The PDK used here is ASAP7 with modified .lib files: the timing, capacitance and power values were changed, while the .lef, .gds and wire RC files are unchanged. All results below are for the modified .lib, and differ from what the original PDK gives.

File: src/rtl/ysyx_22040365_ctrl_pkg.sv
// Shared definitions for the ysyx_22040365 core control path:
// FSM state encoding, the ebreak word, decoder class codes and the strobe bundle.
package ysyx_22040365_ctrl_pkg;

    localparam int unsigned ITYPE_W = 2;

    typedef enum logic [2:0] {
        ST_IDLE   = 3'd0,
        ST_FETCH  = 3'd1,
        ST_DECODE = 3'd2,
        ST_EXEC   = 3'd3,
        ST_WB     = 3'd4,
        ST_HALT   = 3'd5
    } ctrl_state_e;

    localparam logic [31:0] INST_EBREAK = 32'h0010_0073;

    localparam logic [ITYPE_W-1:0] ITYPE_INVALID = 2'b00;
    localparam logic [ITYPE_W-1:0] ITYPE_R       = 2'b01;
    localparam logic [ITYPE_W-1:0] ITYPE_I       = 2'b10;
    localparam logic [ITYPE_W-1:0] ITYPE_S       = 2'b11;

    typedef struct packed {
        logic imem_req;
        logic ren_rs1;
        logic ex_start;
        logic wen_rd;
    } ctrl_strobe_t;

    // Strobes for the state being entered; ex_start only on the first EXEC cycle.
    function automatic ctrl_strobe_t strobes_for(input ctrl_state_e nxt, input ctrl_state_e cur);
        ctrl_strobe_t s;
        s.imem_req = (nxt == ST_FETCH);
        s.ren_rs1  = (nxt == ST_DECODE);
        s.ex_start = (nxt == ST_EXEC) && (cur != ST_EXEC);
        s.wen_rd   = (nxt == ST_WB);
        return s;
    endfunction

endpackage

File: src/rtl/ysyx_22040365_perfcnt.sv
// Cycle and retired-instruction counters, both wrapping modulo 2^64.
module ysyx_22040365_perfcnt (
    input  logic        clk,
    input  logic        rst,
    input  logic        inc_cycle,
    input  logic        inc_instret,
    output logic [63:0] cycles,
    output logic [63:0] instret
);

    logic [63:0] r_cycles;
    logic [63:0] r_instret;

    always_ff @(posedge clk) begin
        if (rst) begin
            r_cycles  <= '0;
            r_instret <= '0;
        end else begin
            if (inc_cycle) begin
                r_cycles <= r_cycles + 64'd1;
            end
            if (inc_instret) begin
                r_instret <= r_instret + 64'd1;
            end
        end
    end

    assign cycles  = r_cycles;
    assign instret = r_instret;

endmodule

File: src/rtl/ysyx_22040365_ctrl.sv
// Multi-cycle core controller: IDLE -> FETCH -> DECODE -> EXEC -> WB loop with a
// terminal HALT on ebreak, illegal instruction or fetch timeout.
module ysyx_22040365_ctrl
    import ysyx_22040365_ctrl_pkg::*;
#(
    parameter logic [63:0] RESET_PC      = 64'h8000_0000,
    parameter int unsigned FETCH_TIMEOUT = 255
) (
    input  logic        clk,
    input  logic        rst,
    output logic        imem_req,
    output logic [63:0] imem_addr,
    input  logic        imem_ack,
    input  logic [31:0] imem_rdata,
    output logic [31:0] inst,
    input  logic [1:0]  inst_type,
    output logic        ren_rs1,
    output logic        ex_start,
    input  logic        ex_done,
    output logic        wen_rd,
    output logic [63:0] pc,
    output logic        halted,
    output logic        err,
    output logic [63:0] cycles,
    output logic [63:0] instret
);

    localparam int unsigned WAIT_W = (FETCH_TIMEOUT < 2) ? 1 : $clog2(FETCH_TIMEOUT);

    ctrl_state_e       r_state;
    ctrl_state_e       w_next;
    ctrl_strobe_t      r_strb;
    ctrl_strobe_t      w_strb;
    logic [WAIT_W-1:0] r_wait;
    logic [63:0]       r_pc;
    logic [31:0]       r_inst;
    logic              r_halted;
    logic              r_err;
    logic              w_err_set;
    logic              w_timeout;
    logic              w_inc_cycle;
    logic              w_inc_instret;

    // Next-state logic; an ack in the last allowed FETCH cycle still wins over the timeout.
    always_comb begin
        w_next    = r_state;
        w_err_set = 1'b0;
        w_timeout = (r_wait == WAIT_W'(FETCH_TIMEOUT - 1));
        unique case (r_state)
            ST_IDLE:   w_next = ST_FETCH;
            ST_FETCH: begin
                if (imem_ack) begin
                    w_next = ST_DECODE;
                end else if (w_timeout) begin
                    w_next    = ST_HALT;
                    w_err_set = 1'b1;
                end
            end
            ST_DECODE: begin
                if (r_inst == INST_EBREAK) begin
                    w_next = ST_HALT;
                end else if (inst_type == ITYPE_INVALID) begin
                    w_next    = ST_HALT;
                    w_err_set = 1'b1;
                end else begin
                    w_next = ST_EXEC;
                end
            end
            ST_EXEC:   if (ex_done) w_next = ST_WB;
            ST_WB:     w_next = ST_FETCH;
            ST_HALT:   w_next = ST_HALT;
            default:   w_next = ST_IDLE;
        endcase
        w_strb = strobes_for(w_next, r_state);
    end

    always_ff @(posedge clk) begin
        if (rst) begin
            r_state  <= ST_IDLE;
            r_strb   <= '0;
            r_wait   <= '0;
            r_pc     <= RESET_PC;
            r_inst   <= '0;
            r_halted <= 1'b0;
            r_err    <= 1'b0;
        end else begin
            r_state  <= w_next;
            r_strb   <= w_strb;
            r_halted <= r_halted | (w_next == ST_HALT);
            r_err    <= r_err | w_err_set;
            if (r_state == ST_FETCH && imem_ack) begin
                r_inst <= imem_rdata;
            end
            if (r_state == ST_WB) begin
                r_pc <= r_pc + 64'd4;
            end
            // Held at zero outside FETCH so every FETCH entry starts a fresh wait.
            if (r_state != ST_FETCH) begin
                r_wait <= '0;
            end else if (!imem_ack) begin
                r_wait <= r_wait + WAIT_W'(1);
            end
        end
    end

    assign w_inc_cycle   = (r_state != ST_HALT);
    assign w_inc_instret = (r_state == ST_WB);

    ysyx_22040365_perfcnt u_perfcnt (
        .clk         (clk),
        .rst         (rst),
        .inc_cycle   (w_inc_cycle),
        .inc_instret (w_inc_instret),
        .cycles      (cycles),
        .instret     (instret)
    );

    assign imem_req  = r_strb.imem_req;
    assign ren_rs1   = r_strb.ren_rs1;
    assign ex_start  = r_strb.ex_start;
    assign wen_rd    = r_strb.wen_rd;
    assign imem_addr = r_pc;
    assign pc        = r_pc;
    assign inst      = r_inst;
    assign halted    = r_halted;
    assign err       = r_err;

endmodule
File: config.mk
export PLATFORM = asap7
export DESIGN_NAME = ysyx_22040365_ctrl
export DESIGN_NICKNAME = d
export VERILOG_FILES = /design/src/rtl/ysyx_22040365_ctrl_pkg.sv /design/src/rtl/ysyx_22040365_perfcnt.sv /design/src/rtl/ysyx_22040365_ctrl.sv
export SDC_FILE = /design/constraint.sdc
export NUM_CORES = 1
export LEC_CHECK = 0
export BUFFER_PORTS_ARGS = -buffer_cell BUFx3_ASAP7_75t_R
export CAP_MARGIN = 20
export CORE_UTILIZATION = 40
export CORNER = WC
export DETAILED_ROUTE_END_ITERATION = 8
export SLEW_MARGIN = 25
export SYNTH_ARGS = -nofsm -noshare
export SYNTH_HDL_FRONTEND = slang
export SYNTH_SLANG_ARGS = --single-unit
export WC_NLDM_LIB_FILES = /design/modified/asap7sc7p5t_AO_RVT_SS_nldm_211120.lib /design/modified/asap7sc7p5t_INVBUF_RVT_SS_nldm_220122.lib /design/modified/asap7sc7p5t_OA_RVT_SS_nldm_211120.lib /design/modified/asap7sc7p5t_SIMPLE_RVT_SS_nldm_211120.lib /design/modified/asap7sc7p5t_SEQ_RVT_SS_nldm_220123.lib
File: constraint.sdc
# times in ps, capacitances in fF
create_clock -name clk -period 540 [get_ports clk]
set_input_delay 54 -clock clk [delete_from_list [all_inputs] [get_ports clk]]
set_output_delay 54 -clock clk [all_outputs]
set_load 2 [all_outputs]
File: asap7_excerpts/config.mk
# From asap7/config.mk (excerpt)
# The design's config.mk overrides what is set with ?=.
export DONT_USE_CELLS          = *x1p*_ASAP7* *xp*_ASAP7*
export DONT_USE_CELLS          += SDF* ICG*
export PLACE_DENSITY ?= 0.60
export MIN_ROUTING_LAYER       ?= M2
export MIN_CLK_ROUTING_LAYER   ?= M4
export MAX_ROUTING_LAYER       ?= M7
File: asap7_excerpts/tech.lef
# From asap7/lef/asap7_tech_1x_201209.lef (excerpt)
LAYER M1
  TYPE ROUTING ;
  DIRECTION VERTICAL ;
  PITCH 0.036 ;
  WIDTH 0.018 ;
END M1
LAYER M2
  TYPE ROUTING ;
  DIRECTION HORIZONTAL ;
  WIDTH 0.018 ;
  PITCH 0.045 0.036 ;
END M2
LAYER M3
  TYPE ROUTING ;
  DIRECTION VERTICAL ;
  PITCH 0.036 ;
  WIDTH 0.018 ;
END M3
LAYER M4
  TYPE ROUTING ;
  DIRECTION HORIZONTAL ;
  PITCH 0.048 ;
  WIDTH 0.024 ;
END M4
LAYER M5
  TYPE ROUTING ;
  DIRECTION VERTICAL ;
  PITCH 0.048 ;
  WIDTH 0.024 ;
END M5
LAYER M6
  TYPE ROUTING ;
  DIRECTION HORIZONTAL ;
  PITCH 0.064 ;
  WIDTH 0.032 ;
END M6
LAYER M7
  TYPE ROUTING ;
  DIRECTION VERTICAL ;
  PITCH 0.064 ;
  WIDTH 0.032 ;
  TYPE ROUTING ;
  DIRECTION VERTICAL ;
END M7
# From asap7/lef/asap7sc7p5t_28_R_1x_220121a.lef (excerpt)
SITE asap7sc7p5t
  CLASS CORE ;
  SIZE 0.054 BY 0.270 ;
END asap7sc7p5t
File: asap7_excerpts/setRC.tcl
# From asap7/setRC.tcl (excerpt)
# Resistance in kohm and capacitance in fF, per um of wire. Final timing uses extracted values instead.
set_layer_rc -layer M2 -resistance 4.62311E-02 -capacitance 1.84542E-01
set_layer_rc -layer M3 -resistance 3.63251E-02 -capacitance 1.53955E-01
set_layer_rc -layer M4 -resistance 2.03083E-02 -capacitance 1.89434E-01
set_layer_rc -layer M5 -resistance 1.93005E-02 -capacitance 1.71593E-01
set_layer_rc -layer M6 -resistance 1.18619E-02 -capacitance 1.76146E-01
set_layer_rc -layer M7 -resistance 1.25311E-02 -capacitance 1.47030E-01
set_wire_rc -signal -resistance 3.23151E-02 -capacitance 1.73323E-01
set_wire_rc -clock -resistance 5.13971E-02 -capacitance 1.44549E-01
File: asap7_excerpts/modified/cells.lib
/* modified .lib: these are not the original PDK's values */
/* An excerpt, not the whole library; the values are the modified ones that the flow read. It holds,
   for a selection of cell families, the type with the most total area after synthesis (run 1). It
   also covers part of the worst setup path after layout (run 1). Delay tables are given for some
   arcs of that path, cut to the rows and columns near its slews and loads. Of an arc's conditions,
   only those that set its delay on the path are kept. The other tables are samples, cut to their
   first index points. Units and nominal conditions, the same in each file, are given once.
   Everything else is left out. */
/* /design/modified/asap7sc7p5t_AO_RVT_SS_nldm_211120.lib (modified) */
library (asap7sc7p5t_AO_RVT_SS_nldm_211120) {
  delay_model : table_lookup;
  capacitive_load_unit (1,ff);
  leakage_power_unit : "1pW";
  time_unit : "1ps";
  voltage_unit : "1V";
  input_threshold_pct_fall : 50;
  input_threshold_pct_rise : 50;
  nom_voltage : 0.63;
  output_threshold_pct_fall : 50;
  output_threshold_pct_rise : 50;
  slew_lower_threshold_pct_fall : 10;
  slew_lower_threshold_pct_rise : 10;
  slew_upper_threshold_pct_fall : 90;
  slew_upper_threshold_pct_rise : 90;
  lu_table_template (delay_template_7x7_x1) {
    variable_1 : input_net_transition;
    variable_2 : total_output_net_capacitance;
  }
  cell (AO21x1_ASAP7_75t_R) {
    area : 0.08748;
    leakage_power () {
      value : 1356.23;
    }
    pin (Y) {
      direction : output;
      function : "(A1 * A2) + (B)";
      max_capacitance : 46.08;
      timing () {
        related_pin : "A1";
        timing_sense : positive_unate;
        timing_type : combinational;
        cell_rise (delay_template_7x7_x1) {
          index_1 ("5, 10");
          index_2 ("0.72, 1.44");
          values ( \
            "21.8321, 26.4778", \
            "22.9493, 27.5977" \
          );
        }
      }
    }
    pin (A1) {
      direction : input;
      capacitance : 0.776904;
    }
    pin (A2) {
      direction : input;
      capacitance : 0.797661;
    }
    pin (B) {
      direction : input;
      capacitance : 0.799003;
    }
  }
}
/* /design/modified/asap7sc7p5t_INVBUF_RVT_SS_nldm_220122.lib (modified) */
library (asap7sc7p5t_INVBUF_RVT_SS_nldm_211120) {
  lu_table_template (delay_template_7x7_x1) {
    variable_1 : input_net_transition;
    variable_2 : total_output_net_capacitance;
  }
  cell (BUFx2_ASAP7_75t_R) {
    area : 0.0729;
    leakage_power () {
      value : 886.373;
    }
    pin (Y) {
      direction : output;
      function : "A";
      max_capacitance : 92.16;
      timing () {
        related_pin : "A";
        timing_sense : positive_unate;
        timing_type : combinational;
        cell_fall (delay_template_7x7_x1) {
          index_1 ("40, 80, 160, 320");
          index_2 ("2.88, 5.76");
          values ( \
            "36.1629, 42.5366", \
            "45.4013, 52.0203", \
            "57.5844, 64.5504", \
            "73.2185, 80.8173" \
          );
        }
      }
    }
    pin (A) {
      direction : input;
      capacitance : 0.552085;
    }
  }
  cell (INVx1_ASAP7_75t_R) {
    area : 0.04374;
    leakage_power () {
      value : 487.939;
    }
    pin (Y) {
      direction : output;
      function : "!A";
      max_capacitance : 46.08;
    }
    pin (A) {
      direction : input;
      capacitance : 0.596129;
    }
  }
  cell (INVx2_ASAP7_75t_R) {
    area : 0.05832;
    pin (Y) {
      direction : output;
      function : "!A";
      max_capacitance : 92.16;
      timing () {
        related_pin : "A";
        timing_sense : negative_unate;
        timing_type : combinational;
        cell_fall (delay_template_7x7_x1) {
          index_1 ("40, 80, 160");
          index_2 ("5.76, 11.52");
          values ( \
            "28.044, 40.5209", \
            "38.5428, 54.1494", \
            "52.746, 74.892" \
          );
        }
      }
    }
    pin (A) {
      direction : input;
      capacitance : 1.14264;
    }
  }
}
/* /design/modified/asap7sc7p5t_OA_RVT_SS_nldm_211120.lib (modified) */
library (asap7sc7p5t_OA_RVT_SS_nldm_211120) {
  lu_table_template (delay_template_7x7_x1) {
    variable_1 : input_net_transition;
    variable_2 : total_output_net_capacitance;
  }
  cell (OAI21x1_ASAP7_75t_R) {
    area : 0.11664;
    leakage_power () {
      value : 1546.46;
    }
    pin (Y) {
      direction : output;
      function : "(!A1 * !A2) + (!B)";
      max_capacitance : 46.08;
      timing () {
        related_pin : "A1";
        timing_sense : negative_unate;
        timing_type : combinational;
        cell_rise (delay_template_7x7_x1) {
          index_1 ("5, 10");
          index_2 ("0.72, 1.44");
          values ( \
            "8.16053, 10.6857", \
            "8.92237, 11.4355" \
          );
        }
      }
    }
    pin (A1) {
      direction : input;
      capacitance : 1.54236;
    }
    pin (A2) {
      direction : input;
      capacitance : 1.31155;
    }
    pin (B) {
      direction : input;
      capacitance : 1.75134;
    }
  }
}
/* /design/modified/asap7sc7p5t_SIMPLE_RVT_SS_nldm_211120.lib (modified) */
library (asap7sc7p5t_SIMPLE_RVT_SS_nldm_211120) {
  lu_table_template (delay_template_7x7_x1) {
    variable_1 : input_net_transition;
    variable_2 : total_output_net_capacitance;
  }
  power_lut_template (power_template_7x7_x1) {
    variable_1 : input_transition_time;
    variable_2 : total_output_net_capacitance;
  }
  cell (AND2x2_ASAP7_75t_R) {
    area : 0.08748;
    leakage_power () {
      value : 925.969;
    }
    pin (Y) {
      direction : output;
      function : "(A * B)";
      max_capacitance : 92.16;
      timing () {
        related_pin : "B";
        timing_sense : positive_unate;
        timing_type : combinational;
        cell_rise (delay_template_7x7_x1) {
          index_1 ("5, 10, 20");
          index_2 ("1.44, 2.88");
          values ( \
            "16.7983, 20.2088", \
            "17.7853, 21.1946", \
            "19.7174, 23.1173" \
          );
        }
      }
    }
    pin (A) {
      direction : input;
      capacitance : 0.622019;
    }
    pin (B) {
      direction : input;
      capacitance : 0.681639;
    }
  }
  cell (NAND2x1_ASAP7_75t_R) {
    area : 0.08748;
    leakage_power () {
      value : 754.726;
    }
    pin (Y) {
      direction : output;
      function : "(!A) + (!B)";
      max_capacitance : 46.08;
      timing () {
        related_pin : "A";
        timing_sense : negative_unate;
        timing_type : combinational;
        cell_rise (delay_template_7x7_x1) {
          index_1 ("5, 10");
          index_2 ("0.72, 1.44");
          values ( \
            "8.30291, 10.9357", \
            "9.21492, 11.8703" \
          );
        }
      }
    }
    pin (A) {
      direction : input;
      capacitance : 1.13763;
    }
    pin (B) {
      direction : input;
      capacitance : 1.13707;
    }
  }
  cell (NOR2x1_ASAP7_75t_R) {
    area : 0.08748;
    leakage_power () {
      value : 892.67;
    }
    pin (Y) {
      direction : output;
      function : "(!A * !B)";
      max_capacitance : 46.08;
      timing () {
        related_pin : "A";
        timing_sense : negative_unate;
        timing_type : combinational;
        cell_rise (delay_template_7x7_x1) {
          index_1 ("5, 10, 20");
          index_2 ("0.72, 1.44, 2.88");
          values ( \
            "8.78516, 11.7147, 17.5099", \
            "9.81338, 12.7647, 18.5837", \
            "11.5934, 14.5667, 20.4211" \
          );
        }
      }
    }
    pin (A) {
      direction : input;
      capacitance : 1.41031;
    }
    pin (B) {
      direction : input;
      capacitance : 1.43348;
    }
  }
  cell (OR4x1_ASAP7_75t_R) {
    area : 0.10206;
    leakage_power () {
      value : 506.146;
    }
    pin (Y) {
      direction : output;
      function : "(A) + (B) + (C) + (D)";
      max_capacitance : 46.08;
      timing () {
        related_pin : "A";
        timing_sense : positive_unate;
        timing_type : combinational;
        cell_fall (delay_template_7x7_x1) {
          index_1 ("20, 40");
          index_2 ("0.72, 1.44, 2.88");
          values ( \
            "35.0876, 39.3114, 46.0826", \
            "38.3501, 42.567, 49.3249" \
          );
        }
      }
      internal_power () {
        related_pin : "D";
        rise_power (power_template_7x7_x1) {
          index_1 ("5, 10");
          index_2 ("0.72, 1.44, 2.88");
          values ( \
            "0.0627088, 0.0648866, 0.0666696", \
            "0.0613011, 0.0634293, 0.0653257" \
          );
        }
      }
    }
    pin (A) {
      direction : input;
      capacitance : 0.609387;
    }
    pin (B) {
      direction : input;
      capacitance : 0.560868;
    }
    pin (C) {
      direction : input;
      capacitance : 0.556438;
    }
    pin (D) {
      direction : input;
      capacitance : 0.577441;
    }
  }
  cell (TIELOx1_ASAP7_75t_R) {
    area : 0.04374;
    leakage_power () {
      value : 0.947412;
    }
    pin (L) {
      direction : output;
      function : "0";
    }
  }
  cell (XNOR2x2_ASAP7_75t_R) {
    area : 0.16038;
    leakage_power () {
      value : 2099.17;
    }
    pin (Y) {
      direction : output;
      function : "(A * B) + (!A * !B)";
      max_capacitance : 92.16;
      timing () {
        related_pin : "B";
        timing_sense : negative_unate;
        timing_type : combinational;
        when : "!A";
        cell_rise (delay_template_7x7_x1) {
          index_1 ("5, 10, 20, 40");
          index_2 ("1.44, 2.88");
          values ( \
            "25.5516, 28.6919", \
            "26.2911, 29.4336", \
            "28.0685, 31.2062", \
            "31.4432, 34.5862" \
          );
        }
      }
      internal_power () {
        related_pin : "B";
        when : "!A";
        rise_power (power_template_7x7_x1) {
          index_1 ("5, 10, 20");
          index_2 ("1.44, 2.88, 5.76");
          values ( \
            "0.383337, 0.388807, 0.394101", \
            "0.37983, 0.385184, 0.390498", \
            "0.376369, 0.381755, 0.387096" \
          );
        }
      }
    }
    pin (A) {
      direction : input;
      capacitance : 0.938279;
    }
    pin (B) {
      direction : input;
      capacitance : 0.893143;
    }
  }
}
/* /design/modified/asap7sc7p5t_SEQ_RVT_SS_nldm_220123.lib (modified) */
library (asap7sc7p5t_SEQ_RVT_SS_nldm_220123) {
  lu_table_template (delay_template_7x7) {
    variable_1 : input_net_transition;
    variable_2 : total_output_net_capacitance;
  }
  power_lut_template (passive_power_template_7x1) {
    variable_1 : input_transition_time;
  }
  cell (DFFHQNx1_ASAP7_75t_R) {
    area : 0.2916;
    leakage_power () {
      value : 2172.29;
    }
    pin (QN) {
      direction : output;
      function : "IQN";
      max_capacitance : 46.08;
      timing () {
        related_pin : "CLK";
        timing_sense : non_unate;
        timing_type : rising_edge;
        cell_rise (delay_template_7x7) {
          index_1 ("10, 20");
          index_2 ("2.88, 5.76, 11.52");
          values ( \
            "72.6836, 89.5696, 119.971", \
            "75.6201, 92.5128, 122.908" \
          );
        }
      }
    }
    pin (CLK) {
      direction : input;
      capacitance : 0.442172;
      internal_power () {
        when : "(!D * !QN)";
        fall_power (passive_power_template_7x1) {
          index_1 ("5, 10, 20");
          values ( \
            "0.537049, 0.534547, 0.529671" \
          );
        }
      }
    }
    pin (D) {
      direction : input;
      capacitance : 0.519479;
    }
    ff (IQN,IQNN) {
      clocked_on : "CLK";
      next_state : "!D";
    }
  }
}
(results with the modified .lib)
# The excerpt's cells in the synthesized netlist (run 1)
[synth_cell_usage] cell_type="DFFHQNx1" n=239 total_area_um2=69.692
[synth_cell_usage] cell_type="XNOR2x2" n=88 total_area_um2=14.113
[synth_cell_usage] cell_type="OR4x1" n=109 total_area_um2=11.125
[synth_cell_usage] cell_type="INVx1" n=236 total_area_um2=10.323
[synth_cell_usage] cell_type="BUFx2" n=132 total_area_um2=9.623
[synth_cell_usage] cell_type="AND2x2" n=91 total_area_um2=7.961
[synth_cell_usage] cell_type="OAI21x1" n=58 total_area_um2=6.765
[synth_cell_usage] cell_type="AO21x1" n=40 total_area_um2=3.499
[synth_cell_usage] cell_type="NAND2x1" n=30 total_area_um2=2.624
[synth_cell_usage] cell_type="NOR2x1" n=21 total_area_um2=1.837
[synth_cell_usage] cell_type="INVx2" n=1 total_area_um2=0.058
[synth_cell_usage] cell_type="TIELOx1" n=1 total_area_um2=0.044
[synth_cell_usage] cell_type="types not in the excerpt (22)" n=375 total_area_um2=37.981
[synth_cell_usage] cell_type="total" n=1421 total_area_um2=175.645

# Cell delays on the worst setup path of the routed design (run 1)
# Extracted parasitics: loads include the wires, and delays are computed at the effective capacitance, not at the whole load.
[layout_path_start] kind="register to register" launch_clock_arrival_ps=120.2
[layout_path_arcs] cell_type="DFFHQNx1" arc="CLK to QN" edges="rise to rise" wire_delay_in_ps=0.0 input_slew_ps=18.7 fanout=7 load_fF=6.37 cell_delay_ps=95.2
[layout_path_arcs] cell_type="INVx2" arc="A to Y" edges="rise to fall" wire_delay_in_ps=0.1 input_slew_ps=86.6 fanout=12 load_fF=9.32 cell_delay_ps=48.6
[layout_path_arcs] cell_type="OR4x1" arc="C to Y" edges="fall to fall" wire_delay_in_ps=1.7 input_slew_ps=62.0 fanout=7 load_fF=5.68 cell_delay_ps=65.3
[layout_path_arcs] cell_type="OR5x1" arc="E to Y" edges="fall to fall" wire_delay_in_ps=1.3 input_slew_ps=50.7 fanout=13 load_fF=11.07 cell_delay_ps=94.0
[layout_path_arcs] cell_type="BUFx2" arc="A to Y" edges="fall to fall" wire_delay_in_ps=3.8 input_slew_ps=92.4 fanout=5 load_fF=4.16 cell_delay_ps=50.1
[layout_path_arcs] cell_type="OR4x1" arc="A to Y" edges="fall to fall" wire_delay_in_ps=0.3 input_slew_ps=25.6 fanout=1 load_fF=0.88 cell_delay_ps=36.9
[layout_path_arcs] cell_type="XNOR2x2" arc="B to Y" edges="fall to rise" wire_delay_in_ps=0.1 input_slew_ps=15.9 fanout=1 load_fF=0.74 cell_delay_ps=25.8
[layout_path_arcs] cell_type="AND2x2" arc="B to Y" edges="rise to rise" wire_delay_in_ps=0.1 input_slew_ps=8.9 fanout=1 load_fF=0.59 cell_delay_ps=15.5
[layout_capture] t_arrival_ps=559.1 required_ps=641.8 slack_ps=82.7

(results with the modified .lib)
==> flow_metrics.py, run 1 <==
metrics = {
    "routing": {
        "firstDrtPassIters": 4,
        "ant_nets": 0,
        "viasPerCell": 7.02,
        "drt_wl_total_mm": 4.20,
        "via_count": 13700,
        "drc_errors": 0,
        "drtIter0Drc": 209,
        "wl_per_cell_um": 2.15,
    },
    "synthesis": {
        "synth_seq_cells": 239,
        "ys_types": 34,
        "synthFlopType": "DFFHQNx1",
        "syn_area_per_cell_um2": 0.124,
        "yosysWarnings": 1,
        "syn_inst": 1421,
        "synth_area_um2": 176,
        "async_reset_ff_share_pct": 0,
        "yosysSeqAreaShare_pct": 39.7,
    },
    "setup_path": {
        "slowest_delay_ps": 95,
        "worstSetupEndpointType": "flop",
        "required_ps": 642,
        "reg2reg_slack_ps": 83,
        "reg2reg_depth": 7,
        "r2r-end": "u_perfcnt.instret[60]",
        "worst-setup-path-type": "flop to flop",
        "crit_top_cell": "OR4x1",
        "critical_path.cell_chain": "INVx2 > OR4x1 > OR5x1 > BUFx2 > OR4x1 > XNOR2x2 > AND2x2",
        "cp_top_family": "simple AND/OR/NAND/NOR gates",
        "r2r_start": "r_state[1]",
        "cp_num_buf_inv": 2,
        "crit_arrival_ps": 559,
        "cp_slowest_cell": "DFFHQNx1",
        "startpoint_type": "flop",
        "crit_fanout": 13,
    },
    "die": {
        "die_area_um2": 527,
        "die_y_um": 23.0,
        "core_um2": 434,
        "die-width_um": 23.0,
        "start_util_pct": 40.4,
        "io_pins": 332,
        "rows": 77,
    },
    "place": {
        "finalWeightedCongestion": 0.550,
        "dpl_cell_area_um2": 200,
        "dpl.hpwl_mm": 3.08,
        "portBuffers": 327,
    },
    "pwr": {
        "power_mw": 1.04,
        "seqPwrFrac_pct": 48.9,
        "p_sw_share_pct": 18.9,
        "clkPwrFrac_pct": 43.6,
        "powerDensity_nw_per_um2": 4780,
        "internal_power_mw": 0.840,
        "vdd_drop_max_v": 0.00227,
        "power_leakage_nw": 1970,
        "power_switching_mw": 0.197,
        "p_comb_share_pct": 7.6,
    },
    "min_path": {
        "hold_start": "ex_done",
        "holdPathEnd": "r_state[0]",
        "hold_depth": 4,
        "hold_path_class": "input port to flop",
    },
    "sta": {
        "rsz0062_at_grt": "no",
        "fin_crit_sh_pct": 84.7,
        "finClkSkew_ps": 10.2,
        "whs_ps": 14.3,
        "fmax_mhz": 2190,
        "min_period_ps": 457,
        "worst-slew-pin-transition_ps": 207,
        "hold_viol": 0,
        "slew_headroom_pct": 35.3,
        "final.setup.tns_ps": 0,
        "setup_viol": 0,
        "slew_viol_final": 0,
    },
    "clock_network": {
        "cts_tree": "done",
        "numCtsBuffers": 30,
        "clk_latency_ps": 122,
        "cts_sinks": 239,
        "path_clk_slew_ps": 19,
        "cts_resized": 0,
        "clockBufferDepth": 3,
        "cts-htree-levels": 1,
        "root_buffer": "BUFx4",
    },
    "grt": {
        "grt_overflow_total": 0,
        "grt_usage_pct": 9.25,
        "grt_max_degree": 59,
        "grt_first_pass_wirelength_mm": 6.56,
        "grt_pass1_vias": 12800,
    },
    "layout": {
        "design_area_um2": 218,
        "antenna_cells": 0,
        "nNetsFinal": 1810,
        "drive_gt1_share_pct": 43.9,
        "nFillCells": 2293,
        "syn2layout_area_growth_pct": 23.9,
    },
    "run": {
        "maxCapViolCount": 0,
    },
    "status": {
        "status": "complete, no violations",
    },
}
[synthesized netlist by cell type, types with 2 or more instances]
cell type / instances / area share [%]
OR3x1: 116 / 5.8
OAI21x1: 58 / 3.9
AND2x2: 91 / 4.5
OR2x4: 2 / 0.13
OA211x2: 42 / 2.8
OR4x1: 109 / 6.3
XNOR2x2: 88 / 8.0
AOI211x1: 6 / 0.60
DFFHQNx1: 239 / 40
AND3x1: 78 / 3.9
OR4x2: 4 / 0.27
BUFx6f: 3 / 0.25
OR5x1: 41 / 2.7
AOI21x1: 15 / 1.0
INVx1: 236 / 5.9
BUFx3: 3 / 0.15
OR2x2: 35 / 1.7
AO21x1: 40 / 2.0
BUFx2: 132 / 5.5
OA21x2: 2 / 0.12
NAND2x1: 30 / 1.5
NOR2x1: 21 / 1.0
AND5x1: 2 / 0.13
OR5x2: 5 / 0.37
AND3x2: 4 / 0.23
AND4x1: 7 / 0.41
AOI221x1: 4 / 0.46
XOR2x2: 2 / 0.18
[worst max-delay path by stage]
stage / startpoint / cells past startpoint / slack, ps / endpoint
after floorplan: u_perfcnt.instret[14] / 9 / 138 / u_perfcnt.instret[59]
after global placement: r_state[2] / 7 / 94 / u_perfcnt.cycles[38]
after detailed placement: r_state[1] / 7 / 88 / u_perfcnt.instret[60]
after CTS: r_state[1] / 7 / 86 / u_perfcnt.instret[60]
after global routing: r_state[1] / 7 / 71 / u_perfcnt.instret[60]
final: r_state[1] / 7 / 83 / u_perfcnt.instret[60]
[tightest hold or removal path: stages]
cell and delay [ps]:
BUFx2 17, BUFx3 20, AO21x1 26, AOI221x1 29
[registers in the layout, indices dropped and copies added (netlist names), 3 cells and up]
| register | count |
|---|---|
| r_wait | 8 |
| r_state | 3 |
| inst | 32 |
| u_perfcnt.cycles | 64 |
| imem_addr | 62 |
| u_perfcnt.instret | 64 |
[placed cells by master, fill, tap and decap left out, types with 5 or more instances in the layout]
| cell type | netlist | final |
|---|---|---|
| OR5x2 | 5 | 5 |
| AOI211x1 | 6 | 6 |
| AND4x1 | 7 | 7 |
| INVx1 | 236 | 234 |
| OR4x1 | 109 | 109 |
| OR3x1 | 116 | 116 |
| BUFx10 | 0 | 11 |
| NAND2x1 | 30 | 30 |
| AOI21x1 | 15 | 15 |
| NOR2x1 | 21 | 21 |
| AND2x2 | 91 | 91 |
| OR5x1 | 41 | 41 |
| OR2x2 | 35 | 35 |
| AO21x1 | 40 | 40 |
| DFFHQNx1 | 239 | 239 |
| OA211x2 | 42 | 42 |
| BUFx2 | 132 | 125 |
| OAI21x1 | 58 | 58 |
| BUFx8 | 0 | 37 |
| BUFx3 | 3 | 330 |
| AND3x1 | 78 | 78 |
| XNOR2x2 | 88 | 88 |
[power groups by stage]
stage | logic [mW] | clock network (mW) | registers [mW]
finish | 0.0786 | 0.453 | 0.508
global route | 0.0820 | 0.475 | 0.508
CTS | 0.0770 | 0.459 | 0.508
detailed placement | 0.0631 | 0 | 0.523
global placement | 0.0630 | 0 | 0.523
floorplan | 0.0457 | 0 | 0.522
[area by class of cell]
class | count | area, µm² | share of cell area [%]
Clock buffer | 55 | 9.19 | 4.22
Sequential cell | 239 | 69.7 | 32.0
Clock inverter | 1 | 0.0875 | 0.0402
Tie cell | 4 | 0.175 | 0.0804
Multi-Input combinational cell | 806 | 85.2 | 39.2
Timing Repair Buffer | 454 | 38.3 | 17.6
Tap cell | 154 | 4.49 | 2.06
Inverter | 237 | 10.4 | 4.80
[per-layer routing]
| layer | share of wire (%) | global-route usage [%] | routed length (µm) | vias to the layer above |
|---|---|---|---|---|
| M4 | 10 | 3.56 | 434 | 193 |
| M6 | 0 | 0 | 0 | 0 |
| M2 | 41 | 21.7 | 1710 | 7290 |
| M5 | 3.4 | 2.27 | 142 | 0 |
| M1 | - | - | - | 5415 |
| M3 | 46 | 17.7 | 1920 | 787 |
| M7 | 0 | 0 | 0 | - |
[kinds of logic (layout without fill, tap and decap cells)]
logic type / after synthesis / in the layout / synth area share (%)
AND/OR/NAND/NOR: 546 / 546 / 29.2
buffers and inverters: 375 / 747 / 11.8
flip-flops: 239 / 239 / 39.7
AO/OA/AOI/OAI: 169 / 169 / 11.0
XOR/XNOR: 91 / 91 / 8.32
other: 1 / 4 / 0.0249
[stage by stage]
step                setup slack, ps  std cells  utilization [%]
floorplan                       138       1424                -
global placement               93.8       1780             46.0
detailed placement             87.5       1780             46.0
CTS                            86.4       1947             50.0
global route                   70.7       1950             50.1
finish                         82.7       1950             50.1
[timing repair]
item | in CTS | in global routing
setup buffers | 0 | 0
hold buffers | 111 | 1
endpoints found under the hold margin | 51 | 1
Power figures use the tool's default switching activity.
==> run 2, diff against run 1 <==
Clock period 540 ps to 474 ps, I/O delays scaled along.
(results with the modified .lib)
==> run 2 against run 1 <==
Net effect: sequential power is 14% higher; clock skew grew 1.2 ps; total power is 11% higher; combinational power increased by 15%; design area is 0.12% higher; clock power up 6.2%; sequential share of layout area hardly changed; maximum frequency up 6.4%.
==> flow_metrics.py, run 2 (synthesized netlist as in run 1, its figures left out) <==
metrics = {
    "status": {
        "status": "complete, no violations",
    },
    "sta": {
        "slew_viol_final": 0,
        "final.setup.tns_ps": 0,
        "hold_viol": 0,
        "rsz0062_at_grt": "no",
        "whs_ps": 14.7,
        "worst-slew-pin-transition_ps": 176,
        "fmax_mhz": 2330,
        "finClkSkew_ps": 11.5,
        "setup_viol": 0,
        "slew_headroom_pct": 45.1,
        "fin_crit_sh_pct": 90.6,
        "fin_ws_ps": 44.4,
        "min_period_ps": 430,
    },
    "grt": {
        "grt_pass1_vias": 12900,
        "grt_first_pass_wirelength_mm": 6.55,
        "grt_usage_pct": 9.24,
        "grt_overflow_total": 0,
        "grt_max_degree": 70,
    },
    "layout": {
        "layout_commonest_cell": "BUFx3",
        "nNetsFinal": 1822,
        "design_area_um2": 218,
        "nFillCells": 2292,
        "antenna_cells": 0,
        "seq_area_um2": 69.7,
        "multi_input_area_um2": 85.2,
        "final_cell_mix": "329 x BUFx3, 239 x DFFHQNx1, 234 x INVx1, 139 x BUFx2, 116 x OR3x1",
        "syn2layout_area_growth_pct": 24.0,
        "utilization_pct": 50.1,
        "final_cell_count_no_fill": 1961,
        "drive_gt1_share_pct": 44.3,
    },
    "die": {
        "core_um2": 434,
        "die_area_um2": 527,
        "start_util_pct": 40.4,
        "io_pins": 332,
        "die-width_um": 23.0,
        "die_y_um": 23.0,
        "rows": 77,
    },
    "setup_path": {
        "reg2reg_slack_ps": 44,
        "worst-setup-path-type": "flop to flop",
        "worstSetupEndpointType": "flop",
        "crit_fanout": 11,
        "startpoint_type": "flop",
        "crit_arrival_ps": 540,
        "required_ps": 585,
    },
    "min_path": {
        "hold_path_class": "input port to flop",
    },
    "clock_network": {
        "cts_sinks": 239,
        "cts-htree-levels": 1,
        "holdBufCountCts": 113,
        "cts_tree": "done",
        "clk_latency_ps": 123,
        "clockBufferDepth": 3,
        "numCtsBuffers": 30,
        "post-cts-setup-buffer-count": 0,
        "root_buffer": "BUFx4",
        "cts_resized": 0,
        "path_clk_slew_ps": 19,
    },
    "place": {
        "placed_cells": 1791,
        "portBuffers": 327,
        "dpl_cell_area_um2": 201,
        "dpl.hpwl_mm": 3.08,
        "dpl_worst_slack_ps": 54.0,
        "finalWeightedCongestion": 0.553,
    },
    "pwr": {
        "power_mw": 1.15,
        "vdd_drop_max_v": 0.00248,
        "powerDensity_nw_per_um2": 5280,
        "power_leakage_nw": 1970,
    },
    "routing": {
        "wl_per_cell_um": 2.12,
        "drtIter0Drc": 277,
        "drt_wl_total_mm": 4.17,
        "ant_nets": 0,
        "via_count": 13600,
        "firstDrtPassIters": 4,
        "drc_errors": 0,
        "viasPerCell": 6.93,
    },
    "run": {
        "maxCapViolCount": 0,
    },
}
==> run 2: cell types whose count changed in the layout (fill, tap and decap cells not counted) <==
cell / previous run / this run
BUFx12: 1 / 0
BUFx2: 125 / 139
BUFx5: 0 / 1
BUFx3: 330 / 329
INVx3: 0 / 1
BUFx10: 11 / 6
BUFx8: 37 / 40
BUFx6f: 2 / 1
INVx4: 2 / 1
INVx5: 0 / 1
==> run 2: worst paths after layout <==
kind / startpoint / endpoint / depth (start not counted)
worst max-delay path: u_perfcnt.instret[15] / u_perfcnt.instret[59] / 6
worst min-delay path: imem_rdata[18] / inst[18] / 5
worst max register to register: u_perfcnt.instret[15] / u_perfcnt.instret[59] / 6
worst min register to register: halted / halted / 1
==> run 2: per-layer routing <==
metal  up-vias  wire [µm]  track usage [%]
M1        5438          -                -
M2        7192       1700             21.6
M3         763       1900             17.9
M4         198        414             3.71
M5           0        148             2.01
M6           0          0                0
M7           -          0                0
==> run 2: final cells by class <==
type                       instances  area share, %
clock buffer                      53           3.87
tap                              154           2.06
multi-input combinational        806           39.1
timing repair buffer             466           18.0
sequential                       239           32.0
inverter                         237           4.79
tie                                4         0.0803
clock inverter                     2         0.0803
==> run 2: power by group <==
group | internal [mW] | switching (mW)
combinational | 0.0459 | 0.0428
sequential | 0.574 | 0.00443
clock | 0.307 | 0.174
==> run 2: worst max-delay path, stage by stage, from the launching register on <==
cell and delay [ps]:
DFFHQNx1 77, OR5x1 71, OR4x1 47, OR5x2 70
OR5x1 94, OR3x1 40, AND3x2 15
==> run 3, diff against run 2 <==
Settings changed: ABC_AREA from default to 1, CORE_UTILIZATION 40 to 37.
(results with the modified .lib)
==> run 3 against run 2 <==
Net effect: clock skew decreased by 1.6 ps; register-to-register slack improved by 47 ps; clock-buffer cell count decreased by 30; global-route usage decreased by 0.21 points; wire length increased by 19%; worst hold slack got worse by 5.1 ps; worst setup slack improved by 47 ps; total power decreased by 5.3%; final cell count increased by 14%; sequential power about the same; critical path type unchanged; largest power group unchanged.
==> flow_metrics.py, run 3 <==
metrics = {
    "run": {
        "maxCapViolCount": 0,
    },
    "routing": {
        "via_count": 15600,
        "ant_nets": 0,
        "drtIter0Drc": 223,
        "drt_wl_total_mm": 4.97,
        "wl_per_cell_um": 2.23,
        "viasPerCell": 7.01,
        "firstDrtPassIters": 4,
        "drc_errors": 0,
    },
    "grt": {
        "grt_use_m4_pct": 3.36,
        "m2_usage_pct": 20.8,
        "grt_pass1_vias": 14400,
        "grt_usage_pct": 9.03,
        "use_m3_pct": 17.7,
        "grt_first_pass_wirelength_mm": 7.56,
        "grt_max_degree": 91,
        "busiest_layer": "M2",
        "grt_overflow_total": 0,
    },
    "clock_network": {
        "holdBufCountCts": 71,
        "clk_latency_ps": 99,
        "path_clk_slew_ps": 19,
        "post-cts-setup-buffer-count": 0,
        "cts_resized": 0,
        "root_buffer": "BUFx8",
        "cts_tree": "done",
        "cts-htree-levels": 1,
        "clockBufferDepth": 3,
        "cts_sinks": 239,
        "numCtsBuffers": 16,
    },
    "layout": {
        "antenna_cells": 0,
        "multi_input_area_um2": 107,
        "layout_commonest_cell": "BUFx3",
        "drive_gt1_share_pct": 38.5,
        "final_cell_mix": "329 x BUFx3, 276 x INVx1, 239 x DFFHQNx1, 184 x AND3x1",
        "final_cell_count_no_fill": 2226,
        "syn2layout_area_growth_pct": 18.3,
        "nNetsFinal": 2085,
        "seq_area_um2": 69.7,
        "nFillCells": 2740,
    },
    "synthesis": {
        "yosys.area.top_type": "DFFHQNx1",
        "yosysWarnings": 1,
        "synth_seq_cells": 239,
        "synth_area_um2": 201,
        "async_reset_ff_share_pct": 0,
        "syn_area_per_cell_um2": 0.115,
        "synth.most_common_cell": "INVx1",
        "synth_top_area_share_pct": 34.7,
        "synth_area_leaders": "DFFHQNx1 35%, OA21x2 8.2%, AND3x1 8.0%",
        "yosysSeqAreaShare_pct": 34.7,
        "ys_types": 39,
        "syn_inst": 1748,
        "synthFlopType": "DFFHQNx1",
        "synthTopCellsByCount": "278 x INVx1, 239 x DFFHQNx1, 184 x AND3x1",
    },
    "sta": {
        "fin_ws_ps": 91.0,
        "fmax_mhz": 2610,
        "fin_crit_sh_pct": 80.8,
        "min_period_ps": 383,
        "whs_ps": 9.62,
        "setup_viol": 0,
        "final.setup.tns_ps": 0,
        "slew_headroom_pct": 27.4,
        "hold_viol": 0,
        "rsz0062_at_grt": "no",
        "slew_viol_final": 0,
        "finClkSkew_ps": 9.88,
        "worst-slew-pin-transition_ps": 232,
    },
    "setup_path": {
        "crit_arrival_ps": 463,
        "crit_fanout": 33,
        "critical_path.cell_chain": "INVx1 > NOR2x1 > AND3x1 > BUFx2 > OA21x2 > OA21x2",
        "startpoint_type": "flop",
        "r2r-end": "inst[18]",
        "reg2reg_slack_ps": 91,
        "r2r_start": "r_state[2]",
        "worst-setup-path-type": "flop to flop",
        "crit_top_cell": "OA21x2",
        "slowest_delay_ps": 95,
        "required_ps": 554,
        "reg2reg_depth": 6,
        "worstSetupEndpointType": "flop",
        "cp_slowest_cell": "BUFx2",
    },
    "min_path": {
        "hold_depth": 4,
        "hold_path_class": "input port to flop",
        "hold_start": "imem_rdata[13]",
        "holdPathEnd": "inst[13]",
    },
    "pwr": {
        "vdd_drop_max_v": 0.00223,
        "power_leakage_nw": 2130,
        "powerDensity_nw_per_um2": 4590,
        "power_mw": 1.09,
    },
    "place": {
        "dpl.hpwl_mm": 3.88,
        "placed_cells": 2126,
        "portBuffers": 327,
        "finalWeightedCongestion": 0.579,
        "dpl_worst_slack_ps": 102,
    },
    "die": {
        "die_y_um": 25.3,
        "die-width_um": 25.3,
        "die_area_um2": 640,
        "io_pins": 332,
        "rows": 85,
        "start_util_pct": 37.7,
        "core_um2": 533,
    },
    "status": {
        "status": "complete, no violations",
    },
}
## run 3: cell types whose count changed after synthesis, sizes merged, moves of 97 or more
cell	previous run	this run
OA21	2	161
NOR2	21	163
AND3	82	190
NAND2	30	138
OR4	113	12
OR3	116	19
## run 3: how the worst max path moves through the flow
stage | startpoint | to | slack, ps | cells after the start
5_1_grt | r_state[1] | u_perfcnt.instret[59] | 86 | 11
6_report | r_state[2] | inst[18] | 91 | 6
4_1_cts | r_state[1] | u_perfcnt.instret[59] | 100 | 11
2_1_floorplan | r_state[1] | u_perfcnt.cycles[37] | 148 | 9
3_3_place_gp | r_state[1] | u_perfcnt.instret[59] | 106 | 11
3_5_place_dp | r_state[1] | u_perfcnt.instret[59] | 102 | 11
## run 3: metal layers
metal | routed length [µm] | share of wire [%]
M2 | 1990 | 40
M3 | 2300 | 46
M4 | 484 | 9.7
M5 | 195 | 3.9
M6 | 0 | 0
M7 | 0 | 0
## run 3: logic make-up (layout without fill, tap and decap cells)
logic type,after synthesis,after routing,synth area share [%]
DFF,239,239,34.7
and+or+nand+nor,755,755,36.3
other,1,4,0.0218
AOI/OAI and AO/OA,300,300,15.7
xor gates and xnor gates,16,16,1.28
buffers and inverters,437,742,12.0
## run 3: area by class of cell
| class | instances | area share (%) |
|---|---|---|
| Multi-Input combinational cell | 1071 | 45.0 |
| Sequential cell | 239 | 29.3 |
| Tie cell | 4 | 0.0737 |
| Clock buffer | 23 | 2.55 |
| Inverter | 305 | 5.83 |
| Clock inverter | 4 | 0.141 |
| Tap cell | 170 | 2.09 |
| Timing Repair Buffer | 410 | 14.9 |
## run 3: stage by stage
stage	util, %	area (µm²)
global placement	42.3	225
global route	44.6	237
floorplan	-	201
CTS	44.4	237
finish	44.6	237
detailed placement	42.3	225
## run 3: power breakdown
part	total, mW	internal [mW]	leakage, nW	switching (mW)
Clock	0.421	0.245	64.4	0.175
Combinational	0.0885	0.0424	1650	0.0444
Sequential	0.580	0.575	419	0.00477
## run 3: critical path, delay by kind of cell, from the launching register on
kind,cells,cell delay (ps)
AOI/OAI and AO/OA,2,55
and+or+nand+nor,2,64
buffers and inverters,2,138
DFF,1,89
